**src/rtl/irq_prio_ctrl.sv**
```systemverilog
// irq_prio_ctrl: edge-latched interrupt pending register with enable mask,
// highest-index priority selection and a valid/ack presentation handshake.
module irq_prio_ctrl #(
    parameter int N    = 4,
    parameter int ID_W = 2
) (
    input  logic            clk,
    input  logic            rst_n,
    input  logic [N-1:0]    irq_in,
    input  logic            mask_wr,
    input  logic [N-1:0]    mask_din,
    input  logic            irq_ack,
    output logic            irq_valid,
    output logic [ID_W-1:0] irq_id,
    output logic [N-1:0]    pending,
    output logic            overflow
);
    typedef enum logic {IDLE, PRESENT} state_t;
    state_t          state_q, state_d;
    logic [N-1:0]    irq_q, pending_q, pending_d, mask_q, rise, clr, cand;
    logic [ID_W-1:0] id_q, id_d, sel;
    logic            ovf_q, ovf_d;
    always_comb begin
        rise = irq_in & ~irq_q;
        clr  = '0;
        if (state_q == PRESENT && irq_ack) clr[id_q] = 1'b1;
        // a fresh rise on the line being cleared survives the clear
        pending_d = (pending_q & ~clr) | rise;
        ovf_d     = |(rise & pending_q & ~clr);
        cand      = pending_q & mask_q;
        sel       = '0;
        for (int i = 0; i < N; i++) if (cand[i]) sel = ID_W'(i);
    end
    always_comb begin
        state_d = state_q;
        id_d    = id_q;
        if (state_q == IDLE && cand != '0) begin
            state_d = PRESENT;
            id_d    = sel;
        end else if (state_q == PRESENT && irq_ack) begin
            state_d = IDLE;
        end
    end
    always_ff @(posedge clk or negedge rst_n) begin
        if (!rst_n) begin
            state_q   <= IDLE;
            irq_q     <= '0;
            pending_q <= '0;
            mask_q    <= '1;
            id_q      <= '0;
            ovf_q     <= 1'b0;
        end else begin
            state_q   <= state_d;
            irq_q     <= irq_in;
            pending_q <= pending_d;
            mask_q    <= mask_wr ? mask_din : mask_q;
            id_q      <= id_d;
            ovf_q     <= ovf_d;
        end
    end
    assign irq_valid = (state_q == PRESENT);
    assign irq_id    = id_q;
    assign pending   = pending_q;
    assign overflow  = ovf_q;
endmodule
```
**config.mk**
```make
export PLATFORM = asap7
export DESIGN_NAME = irq_prio_ctrl
export DESIGN_NICKNAME = d
export VERILOG_FILES = /design/src/rtl/irq_prio_ctrl.sv
export SDC_FILE = /design/constraint.sdc
export NUM_CORES = 1
export LEC_CHECK = 0
export ABC_AREA = 0
export BUFFER_PORTS_ARGS = -buffer_cell BUFx2_ASAP7_75t_R
export CAP_MARGIN = 25
export CORE_MARGIN = 2.5
export CORE_UTILIZATION = 50
export CORNER = TC
export CTS_CLUSTER_SIZE = 12
export DETAILED_ROUTE_END_ITERATION = 7
export GPL_ROUTABILITY_DRIVEN = 0
export PLACE_DENSITY = 0.85
export SLEW_MARGIN = 20
export SYNTH_ARGS = -nofsm -noshare
export SYNTH_HDL_FRONTEND = slang
export SYNTH_SLANG_ARGS = --single-unit
```
**constraint.sdc**
```tcl
# times in ps, capacitances in fF
create_clock -name clk -period 501 [get_ports clk]
set_clock_uncertainty 5 [all_clocks]
set_input_delay 125.25 -clock clk [delete_from_list [all_inputs] [get_ports clk]]
set_output_delay 125.25 -clock clk [all_outputs]
set_load 2 [all_outputs]
```
==> run metrics, run 1 <==
clock latency on the worst-skew pair 42 ps; Initial Util 54.3%; Buf+Inv Stages, Crit Path 2; Max Slew Vio Count 0; TritonCTS Buffers 3; clock sink count 16; share of layout cells above drive strength 1 33.0%; P&R area growth vs syn 27.2%; min cycle time layout 319 ps; PortBufs 19; DRT iter0 DRCs 6; Routed M2 length 60 um; hold_sp pending[2]$_DFF_PN0_; Final Hold Vio Count 0; Max Clock Freq 3.14 GHz; WL final 209 um; Synth cell types 21; reg-to-reg setup timing slack 285 ps; Synth Instances 64; Pleak 8.02 nW; Non-Filler Instances 132; dpl cells 129; postcts setup bufs 0; critical path's top delay family flip-flops; CP max-delay cell DFFASRHQNx1; CP Cell Sequence INVx8 -> BUFx2; vias in the first global route 682; startpoint types flop; ANT cells 0; total power 119 uW; WL M3 98 um; r2r endpoint overflow$_DFF_PN0_; CTS Buffer Depth 2; clock slew at reported path FFs 26 ps; Crit Path Class reg -> out; VDD IR max 3.13 mV; leading post-synthesis cells by cell area DFFASRHQNx1, NAND2x1, OAI21x1; Final HPWL DP 180 um; RR Startpoint irq_valid$_DFFE_PN0P_; global route overflow 0; crit-path max FO 7; synthesized area 10.8 sq um; FP Rows 16; register area share after synthesis 56.4%; Pwr Density 8700 nW/um^2; # hold bufs at CTS 0; largest incremental delay on the critical path 101 ps; commonest non-fill, non-tap cell in the layout BUFx2; Hold/Removal Path Class reg -> reg; I/O pins 20; Pre-antenna DRT Iters 3; setup violators final 0; crit end category output port; status finished, final reports clean; core footprint 19.8 sq um; total die area 92.9 sq um; max-cap viol count 0; CTS tree built; first-pass GRT wire length 321 um; commonest cells after routing, fill and taps aside BUFx2, DFFASRHQNx1, TIEHIx1; M4 wire length 35 um; Synth area leader DFFASRHQNx1; Synth Register Bits 16; RSZ-0062 raised after global routing no; Slew @ Worst Pin 98.3 ps; period utilisation layout 63.6%; Post-CTS Resized 0; CTS H-tree lvls 1; Worst R2R Path Depth 3; Syn Area/Cell 0.168 sq um; slew margin rel. 69.3%; Top Layer Used M5; Worst Path Required 371 ps; vias per inst 5.83; Synth top area share 56.4%; ANT nets after route 0; hold depth 1; Final TNS setup 0 ps; WL/cell 1.58 um; Yosys warning count 1; Die W 9.64 um; Worst Hold Path EP pending[2]$_DFF_PN0_; final net count 114; Die Ht 9.64 um; Total GRT Usage 2.88%; root buf cell BUFx2; Critical Path AT 188 ps; largest net degree at the start of global routing 17; Vias 769; Residual DRC 0
-- cell families after synthesis --
kind of cell	count (synthesis)	share of synthesized area, %
AND/OR/NAND/NOR	19	16.4
AO/OA/AOI/OAI	17	19.2
flip-flops	16	56.4
buffers and inverters	11	7.59
other	1	0.407
-- layout make-up --
class                           instances  area, sq um
Sequential cell                        16         6.07
Clock buffer                            3        0.219
Tap cell                               32        0.933
Fill cell                             110         6.14
Tie cell                               16        0.700
Multi-Input combinational cell         36         3.83
Inverter                               10        0.554
Timing Repair Buffer                   19         1.39
-- worst max-delay path by stage --
stage                                startpoint                 end  slack, ps  depth (start not counted)
after CTS                 irq_valid$_DFFE_PN0P_           irq_valid        182                          2
final                     irq_valid$_DFFE_PN0P_           irq_valid        182                          2
after global routing      irq_valid$_DFFE_PN0P_           irq_valid        177                          2
after detailed placement  irq_valid$_DFFE_PN0P_           irq_valid        233                          2
after global placement    irq_valid$_DFFE_PN0P_           irq_valid        236                          2
after floorplan                         irq_ack  overflow$_DFF_PN0_        270                          4
-- synth_stat cells --
| cell | instances |
|---|---|
| AND4x1 | 3 |
| AND4x2 | 1 |
| AO21x1 | 3 |
| AO22x1 | 2 |
| AOI21x1 | 1 |
| BUFx12f | 1 |
| DFFASRHQNx1 | 16 |
| INVx1 | 8 |
| INVx2 | 1 |
| INVx8 | 1 |
| NAND2x1 | 8 |
| NOR2x1 | 1 |
| OA21x2 | 3 |
| OA31x2 | 1 |
| OA33x2 | 1 |
| OAI21x1 | 4 |
| OAI22x1 | 2 |
| OR2x2 | 3 |
| OR3x1 | 1 |
| OR4x1 | 2 |
| TIEHIx1 | 1 |
-- metrics by stage --
step / instance area, sq um / utilization, % / setup WS [ps] / hold slack [ps]
finish: 13.7 / 69.0 / 182 / 55.9
global route: 13.7 / 69.0 / 177 / 58.8
CTS: 13.7 / 69.0 / 182 / 56.5
detailed placement: 13.5 / 67.9 / 233 / 57.6
global placement: 13.5 / 67.9 / 236 / 57.2
floorplan: 11.4 / - / 270 / 54.8
-- state kept, by name, summed over array words and instances (netlist names) --
| register | cells |
|---|---|
| irq_q | 4 |
| mask_q | 4 |
| pending | 4 |
| irq_id | 2 |
| irq_valid | 1 |
| overflow | 1 |
-- routing by layer --
metal  up-vias  global-route usage, %
M1         274                      -
M2         411                   4.99
M3          70                   5.24
M4          14                   2.42
M5           0                   1.67
M6           0                      0
M7           -                      0
-- report_power, final --
part           leakage [nW]  internal [mW]  total [mW]  switching (mW)
Combinational          4.82         0.0209      0.0431          0.0222
Sequential             2.99         0.0468      0.0590          0.0122
Clock                 0.205        0.00623      0.0170          0.0108
Power figures use the tool's default switching activity.
==> inputs of run 2 (changes only) <==
Settings changed: ABC_AREA 0 to 1, CORE_UTILIZATION 50 to 48, PLACE_DENSITY 0.85 to 0.84.
Clock period 501 ps to 285 ps, I/O delays scaled along.
==> run metrics, run 2 <==
slew margin rel. 76.9% (+7.6 points); Slew @ Worst Pin 73.9 ps (-24.4 ps); Logic pwr share 43.7% (+7.5 points); Die Ht 9.98 um (+3.6%); Final TNS setup 0 ps (unchanged); I/O pins 20 (unchanged); Pwr Density 18200 nW/um^2 (+110%); synthesized area 11.9 sq um (+11%); Yosys warning count 1 (unchanged); largest net degree at the start of global routing 17 (unchanged); clock sink count 16 (unchanged); Max Slew Vio Count 0 (unchanged); Pleak 8.70 nW (+8.5%); register area share after synthesis 50.9% (-5.5 points); top cells by count, synth NOR2x1, DFFASRHQNx1, AO21x1, NAND2x1, INVx1; startpoint types flop; Vias 766 (-0.39%); crit end category output port; vias in the first global route 784 (+15%); Synth cell types 14 (-33%); Critical Path AT 180 ps (-8 ps); setup violators final 0 (unchanged); clock slew at reported path FFs 28 ps (+2 ps); WL/cell 1.50 um (-5.1%); top-count cell post-synth NOR2x1; GR Layer Usage M4 1.54% (-0.87 points); CTS H-tree lvls 1 (unchanged); global route overflow 0 (unchanged); Pre-antenna DRT Iters 2 (-1); Max Clock Freq 3.90 GHz; postcts setup bufs 0 (unchanged); Die W 9.98 um (+3.6%); # fillers 139 (+26%); TritonCTS Buffers 3 (unchanged); ANT nets after route 0 (unchanged); CP max-delay cell DFFASRHQNx1; Synth area leader DFFASRHQNx1; # hold bufs at CTS 0 (unchanged); status finished, final reports clean; root buf cell BUFx2; Residual DRC 0 (unchanged); Synth Flop Type DFFASRHQNx1; Final HPWL DP 198 um (+10%); max-cap viol count 0 (unchanged); DRT iter0 DRCs 19 (+13); Crit Path Class reg -> out; largest incremental delay on the critical path 82 ps (-19 ps); crit-path max FO 4 (-3); core footprint 22.6 sq um (+14%); commonest non-fill, non-tap cell in the layout NOR2x1; Hold/Removal Path Class in -> reg; Sw Pwr 120 uW (+160%); CTS Buffer Depth 2 (unchanged); Synth Instances 80 (+25%); min cycle time layout 256 ps; Pint 158 uW (+110%); Switching Share 43.0% (+5.1 points); total die area 99.6 sq um (+7.2%); Worst Path Required 209 ps (-162 ps); Initial Util 52.8% (-1.5 points); leading post-synthesis cells by cell area DFFASRHQNx1, NOR2x1, AO21x1; Async S/R FF share, synth 100% (unchanged); Total GRT Usage 3.12% (+0.24 points); period utilisation layout 89.9%; CTS tree built; first-pass GRT wire length 388 um (+21%); WL final 227 um (+8.6%); Post-CTS Resized 0 (unchanged); RSZ-0062 raised after global routing no; GRT busiest layer M3; Synth Register Bits 16 (unchanged); commonest cells after routing, fill and taps aside NOR2x1, BUFx2, DFFASRHQNx1, TIEHIx1, AO21x1; sequential share of power 40.7% (-8.8 points); Synth top area share 50.9% (-5.5 points); PortBufs 19 (unchanged); clock latency on the worst-skew pair 45 ps (+2 ps); Syn Area/Cell 0.149 sq um (-11%); grt M3 use 5.97% (+0.73 points); M2 usage in global routing 5.62% (+0.63 points); Final Hold Vio Count 0 (unchanged); total power 278 uW (+130%); FP Rows 17 (+1); CP Cell Sequence INVx1 -> BUFx2; Clock power frac 15.5% (+1.2 points); ANT cells 0 (unchanged); VDD IR max 6.89 mV (+120%); share of layout cells above drive strength 1 23.9% (-9.1 points); vias per inst 5.07 (-13%); final net count 130 (+14%); P&R area growth vs syn 28.2%
==> run 2: critical path, delay by kind of cell, from the launching register on <==
| kind | cells | cell delay (ps) |
|---|---|---|
| buffers and inverters | 2 | 53 |
| flip-flops | 1 | 82 |
==> run 2: kinds of logic after synthesis <==
logic type	after synthesis	share of synthesized area (%)
buf+inv	10	4.65
simple gates	38	31.3
flops	16	50.9
compound gates	15	12.7
other cells	1	0.367
==> run 2: layout make-up <==
type | instances | area (sq um) | share of cell area, %
clock buffers | 4 | 0.394 | 2.58
repair buffers | 19 | 1.39 | 9.07
inverters | 9 | 0.481 | 3.15
flip-flops and latches | 16 | 6.07 | 39.7
multi-input cells | 53 | 5.25 | 34.4
tie cells | 16 | 0.700 | 4.58
well taps | 34 | 0.991 | 6.49
==> run 2: final timing paths <==
check / slack, ps / end / depth (start not counted) / startpoint
setup / recovery: 29 / pending[3] / 2 / pending[3]$_DFF_PN0_
hold / removal: 22 / irq_q[1]$_DFF_PN0_ / 1 / irq_in[1]
setup reg to reg: 76 / overflow$_DFF_PN0_ / 6 / irq_valid$_DFFE_PN0P_
hold reg to reg: 64 / irq_id[1]$_DFFE_PN0P_ / 1 / irq_id[1]$_DFFE_PN0P_
max in group asynchronous: 206 / mask_q[0]$_DFFE_PN1P_ / 1 / rst_n
min in group asynchronous: 23 / irq_valid$_DFFE_PN0P_ / 1 / rst_n
==> run 2: layer usage <==
metal / vias up / routed length, um
M7: - / 0
M6: 0 / 0
M5: 0 / 17
M4: 12 / 25
M3: 40 / 108
M2: 407 / 75
M1: 307 / -
==> run 2: power groups by stage <==
| stage | logic [mW] | registers [mW] | clock network, mW |
|---|---|---|---|
| floorplan | 0.0928 | 0.112 | 0 |
| global placement | 0.122 | 0.115 | 0 |
| detailed placement | 0.123 | 0.116 | 0 |
| CTS | 0.124 | 0.114 | 0.0435 |
| global route | 0.130 | 0.115 | 0.0461 |
| finish | 0.122 | 0.113 | 0.0432 |
==> run 2: metrics by stage <==
stage | hold slack [ps] | instances | cell area [sq um] | setup WS [ps] | util (%)
final | 22.2 | 151 | 15.3 | 28.7 | 67.7
after detailed placement | 66.5 | 147 | 14.9 | 76.5 | 65.9
after global placement | 64.9 | 147 | 14.9 | 78.8 | 65.9
after global routing | 18.5 | 151 | 15.3 | 20.8 | 67.7
after CTS | 21.9 | 151 | 15.3 | 26.6 | 67.7
after floorplan | 39.6 | 95 | 12.6 | 89.3 | -
==> inputs of run 3 (changes only) <==
Settings changed: CTS_CLUSTER_DIAMETER set to 25, PLACE_DENSITY 0.84 to 0.79.
==> run metrics, run 3 (same netlist as run 2, synthesis figures left out) <==
r2r endpoint overflow$_DFF_PN0_; Crit Path Class reg -> out; ANT nets after route 0 (unchanged); Die W 9.98 um (unchanged); Pwr Density 17500 nW/um^2 (-3.8%); clock slew at reported path FFs 28 ps (about the same); Final TNS setup 0 ps (unchanged); clock latency on the worst-skew pair 43 ps (about the same); Critical Path AT 179 ps (about the same); M4 wire length 26 um (+4.0%); first-pass GRT wire length 347 um (-11%); largest net degree at the start of global routing 17 (unchanged); PortBufs 19 (unchanged); DRT iter0 DRCs 9 (-10); Non-Filler Instances 150 (-0.66%); # fillers 124 (-11%); setup violators final 0 (unchanged); Residual DRC 0 (unchanged); Design Area, Final 15.1 sq um (-1.1%); P&R area growth vs syn 26.7%; CTS H-tree lvls 1 (unchanged); period utilisation layout 89.6% (-0.37 points); Final HPWL DP 189 um (-5.0%); CTS Buffer Depth 2 (unchanged); Initial Util 52.8% (unchanged); Max Slew Vio Count 0 (unchanged); WL/cell 1.43 um (-4.7%); clock sink count 16 (unchanged); Post-CTS Resized 0 (unchanged); Slew @ Worst Pin 75.3 ps (+1.39 ps); commonest cells after routing, fill and taps aside NOR2x1, BUFx2, DFFASRHQNx1, TIEHIx1, AO21x1; CTS tree built; startpoint types flop; vias in the first global route 757 (-3.4%); Layout Utilization 66.9% (-0.78 points); Vias 779 (+1.7%); status finished, final reports clean; share of layout cells above drive strength 1 23.3% (-0.66 points); Routed M2 length 75 um (unchanged); I/O pins 20 (unchanged); Final Hold Vio Count 0 (unchanged); postcts setup bufs 0 (unchanged); global route overflow 0 (unchanged); total die area 99.6 sq um (unchanged); WL final 215 um (-5.3%); crit end category output port; root buf cell BUFx2; Die Ht 9.98 um (unchanged); Worst R2R Path Depth 6 (unchanged); Total GRT Usage 2.77% (-0.35 points); RR Startpoint irq_valid$_DFFE_PN0P_; CP max-delay cell DFFASRHQNx1; Max Clock Freq 3.92 GHz (+0.41%); Critical path origin pending[2]$_DFF_PN0_; dpl ws 79.4 ps (+2.87 ps); CP Cell Sequence INVx1 -> BUFx2; WL M3 101 um (-6.5%); Hold/Removal Path Class in -> async; setup ws final 29.7 ps (+1.06 ps); vias per inst 5.19 (+2.4%); VDD IR max 6.20 mV (-10%); Worst Path Required 209 ps (about the same); ANT cells 0 (unchanged); RSZ-0062 raised after global routing no; dpl cells 147 (unchanged); slew margin rel. 76.5% (-0.44 points); min cycle time layout 255 ps (-1.06 ps); core footprint 22.6 sq um (unchanged); Pre-antenna DRT Iters 3 (+1); FP Rows 17 (unchanged); TritonCTS Buffers 3 (unchanged); max-cap viol count 0 (unchanged); final net count 130 (unchanged); placed cell area 14.9 sq um (unchanged); largest incremental delay on the critical path 82 ps (about the same); Pleak 8.46 nW (-2.7%); reg-to-reg setup timing slack 80 ps (+4 ps); commonest non-fill, non-tap cell in the layout NOR2x1; crit-path max FO 4 (unchanged); # hold bufs at CTS 0 (unchanged)
[run 3: changes by cell type in the layout (fill, tap and decap cells not counted), sizes merged]
cell	before	now
BUF	23	22
[run 3: worst max-delay path: cells and delay by family (launching register included)]
family,cells,cell delay (ps)
DFF,1,82
buffers and inverters,2,54
[run 3: worst max path at each step]
stage | slack, ps | cells after the start | end
finish | 30 | 2 | pending[2]
detailed placement | 79 | 6 | overflow$_DFF_PN0_
floorplan | 89 | 6 | overflow$_DFF_PN0_
global route | 23 | 2 | pending[2]
CTS | 28 | 2 | pending[2]
global placement | 81 | 6 | overflow$_DFF_PN0_
[run 3: final cells by class]
| type | count | area [sq um] | share of cell area (%) |
|---|---|---|---|
| Clock buffer | 3 | 0.219 | 1.45 |
| Inverter | 9 | 0.481 | 3.19 |
| Multi-Input combinational cell | 53 | 5.25 | 34.8 |
| Sequential cell | 16 | 6.07 | 40.2 |
| Tap cell | 34 | 0.991 | 6.57 |
| Tie cell | 16 | 0.700 | 4.64 |
| Timing Repair Buffer | 19 | 1.39 | 9.18 |
[run 3: through the flow]
step | power (mW) | hold WS (ps)
2_1_floorplan | 0.205 | 39.6
3_3_place_gp | 0.237 | 64.0
3_5_place_dp | 0.239 | 65.5
4_1_cts | 0.268 | 23.9
5_1_grt | 0.277 | 21.9
6_report | 0.264 | 23.7
[run 3: per-layer routing]
metal	up-vias	GRT usage, %	part of all wire (%)
M1	306	-	-
M6	0	0	0
M2	418	5.21	35
M3	42	5.32	47
M7	-	0	0
M4	13	1.83	12
M5	0	1.23	5.1
[run 3: power by group]
| part | switching, mW | leakage [nW] | internal (mW) |
|---|---|---|---|
| clock network | 0.0194 | 0.205 | 0.0110 |
| logic | 0.0714 | 5.32 | 0.0496 |
| registers | 0.0267 | 2.93 | 0.0864 |
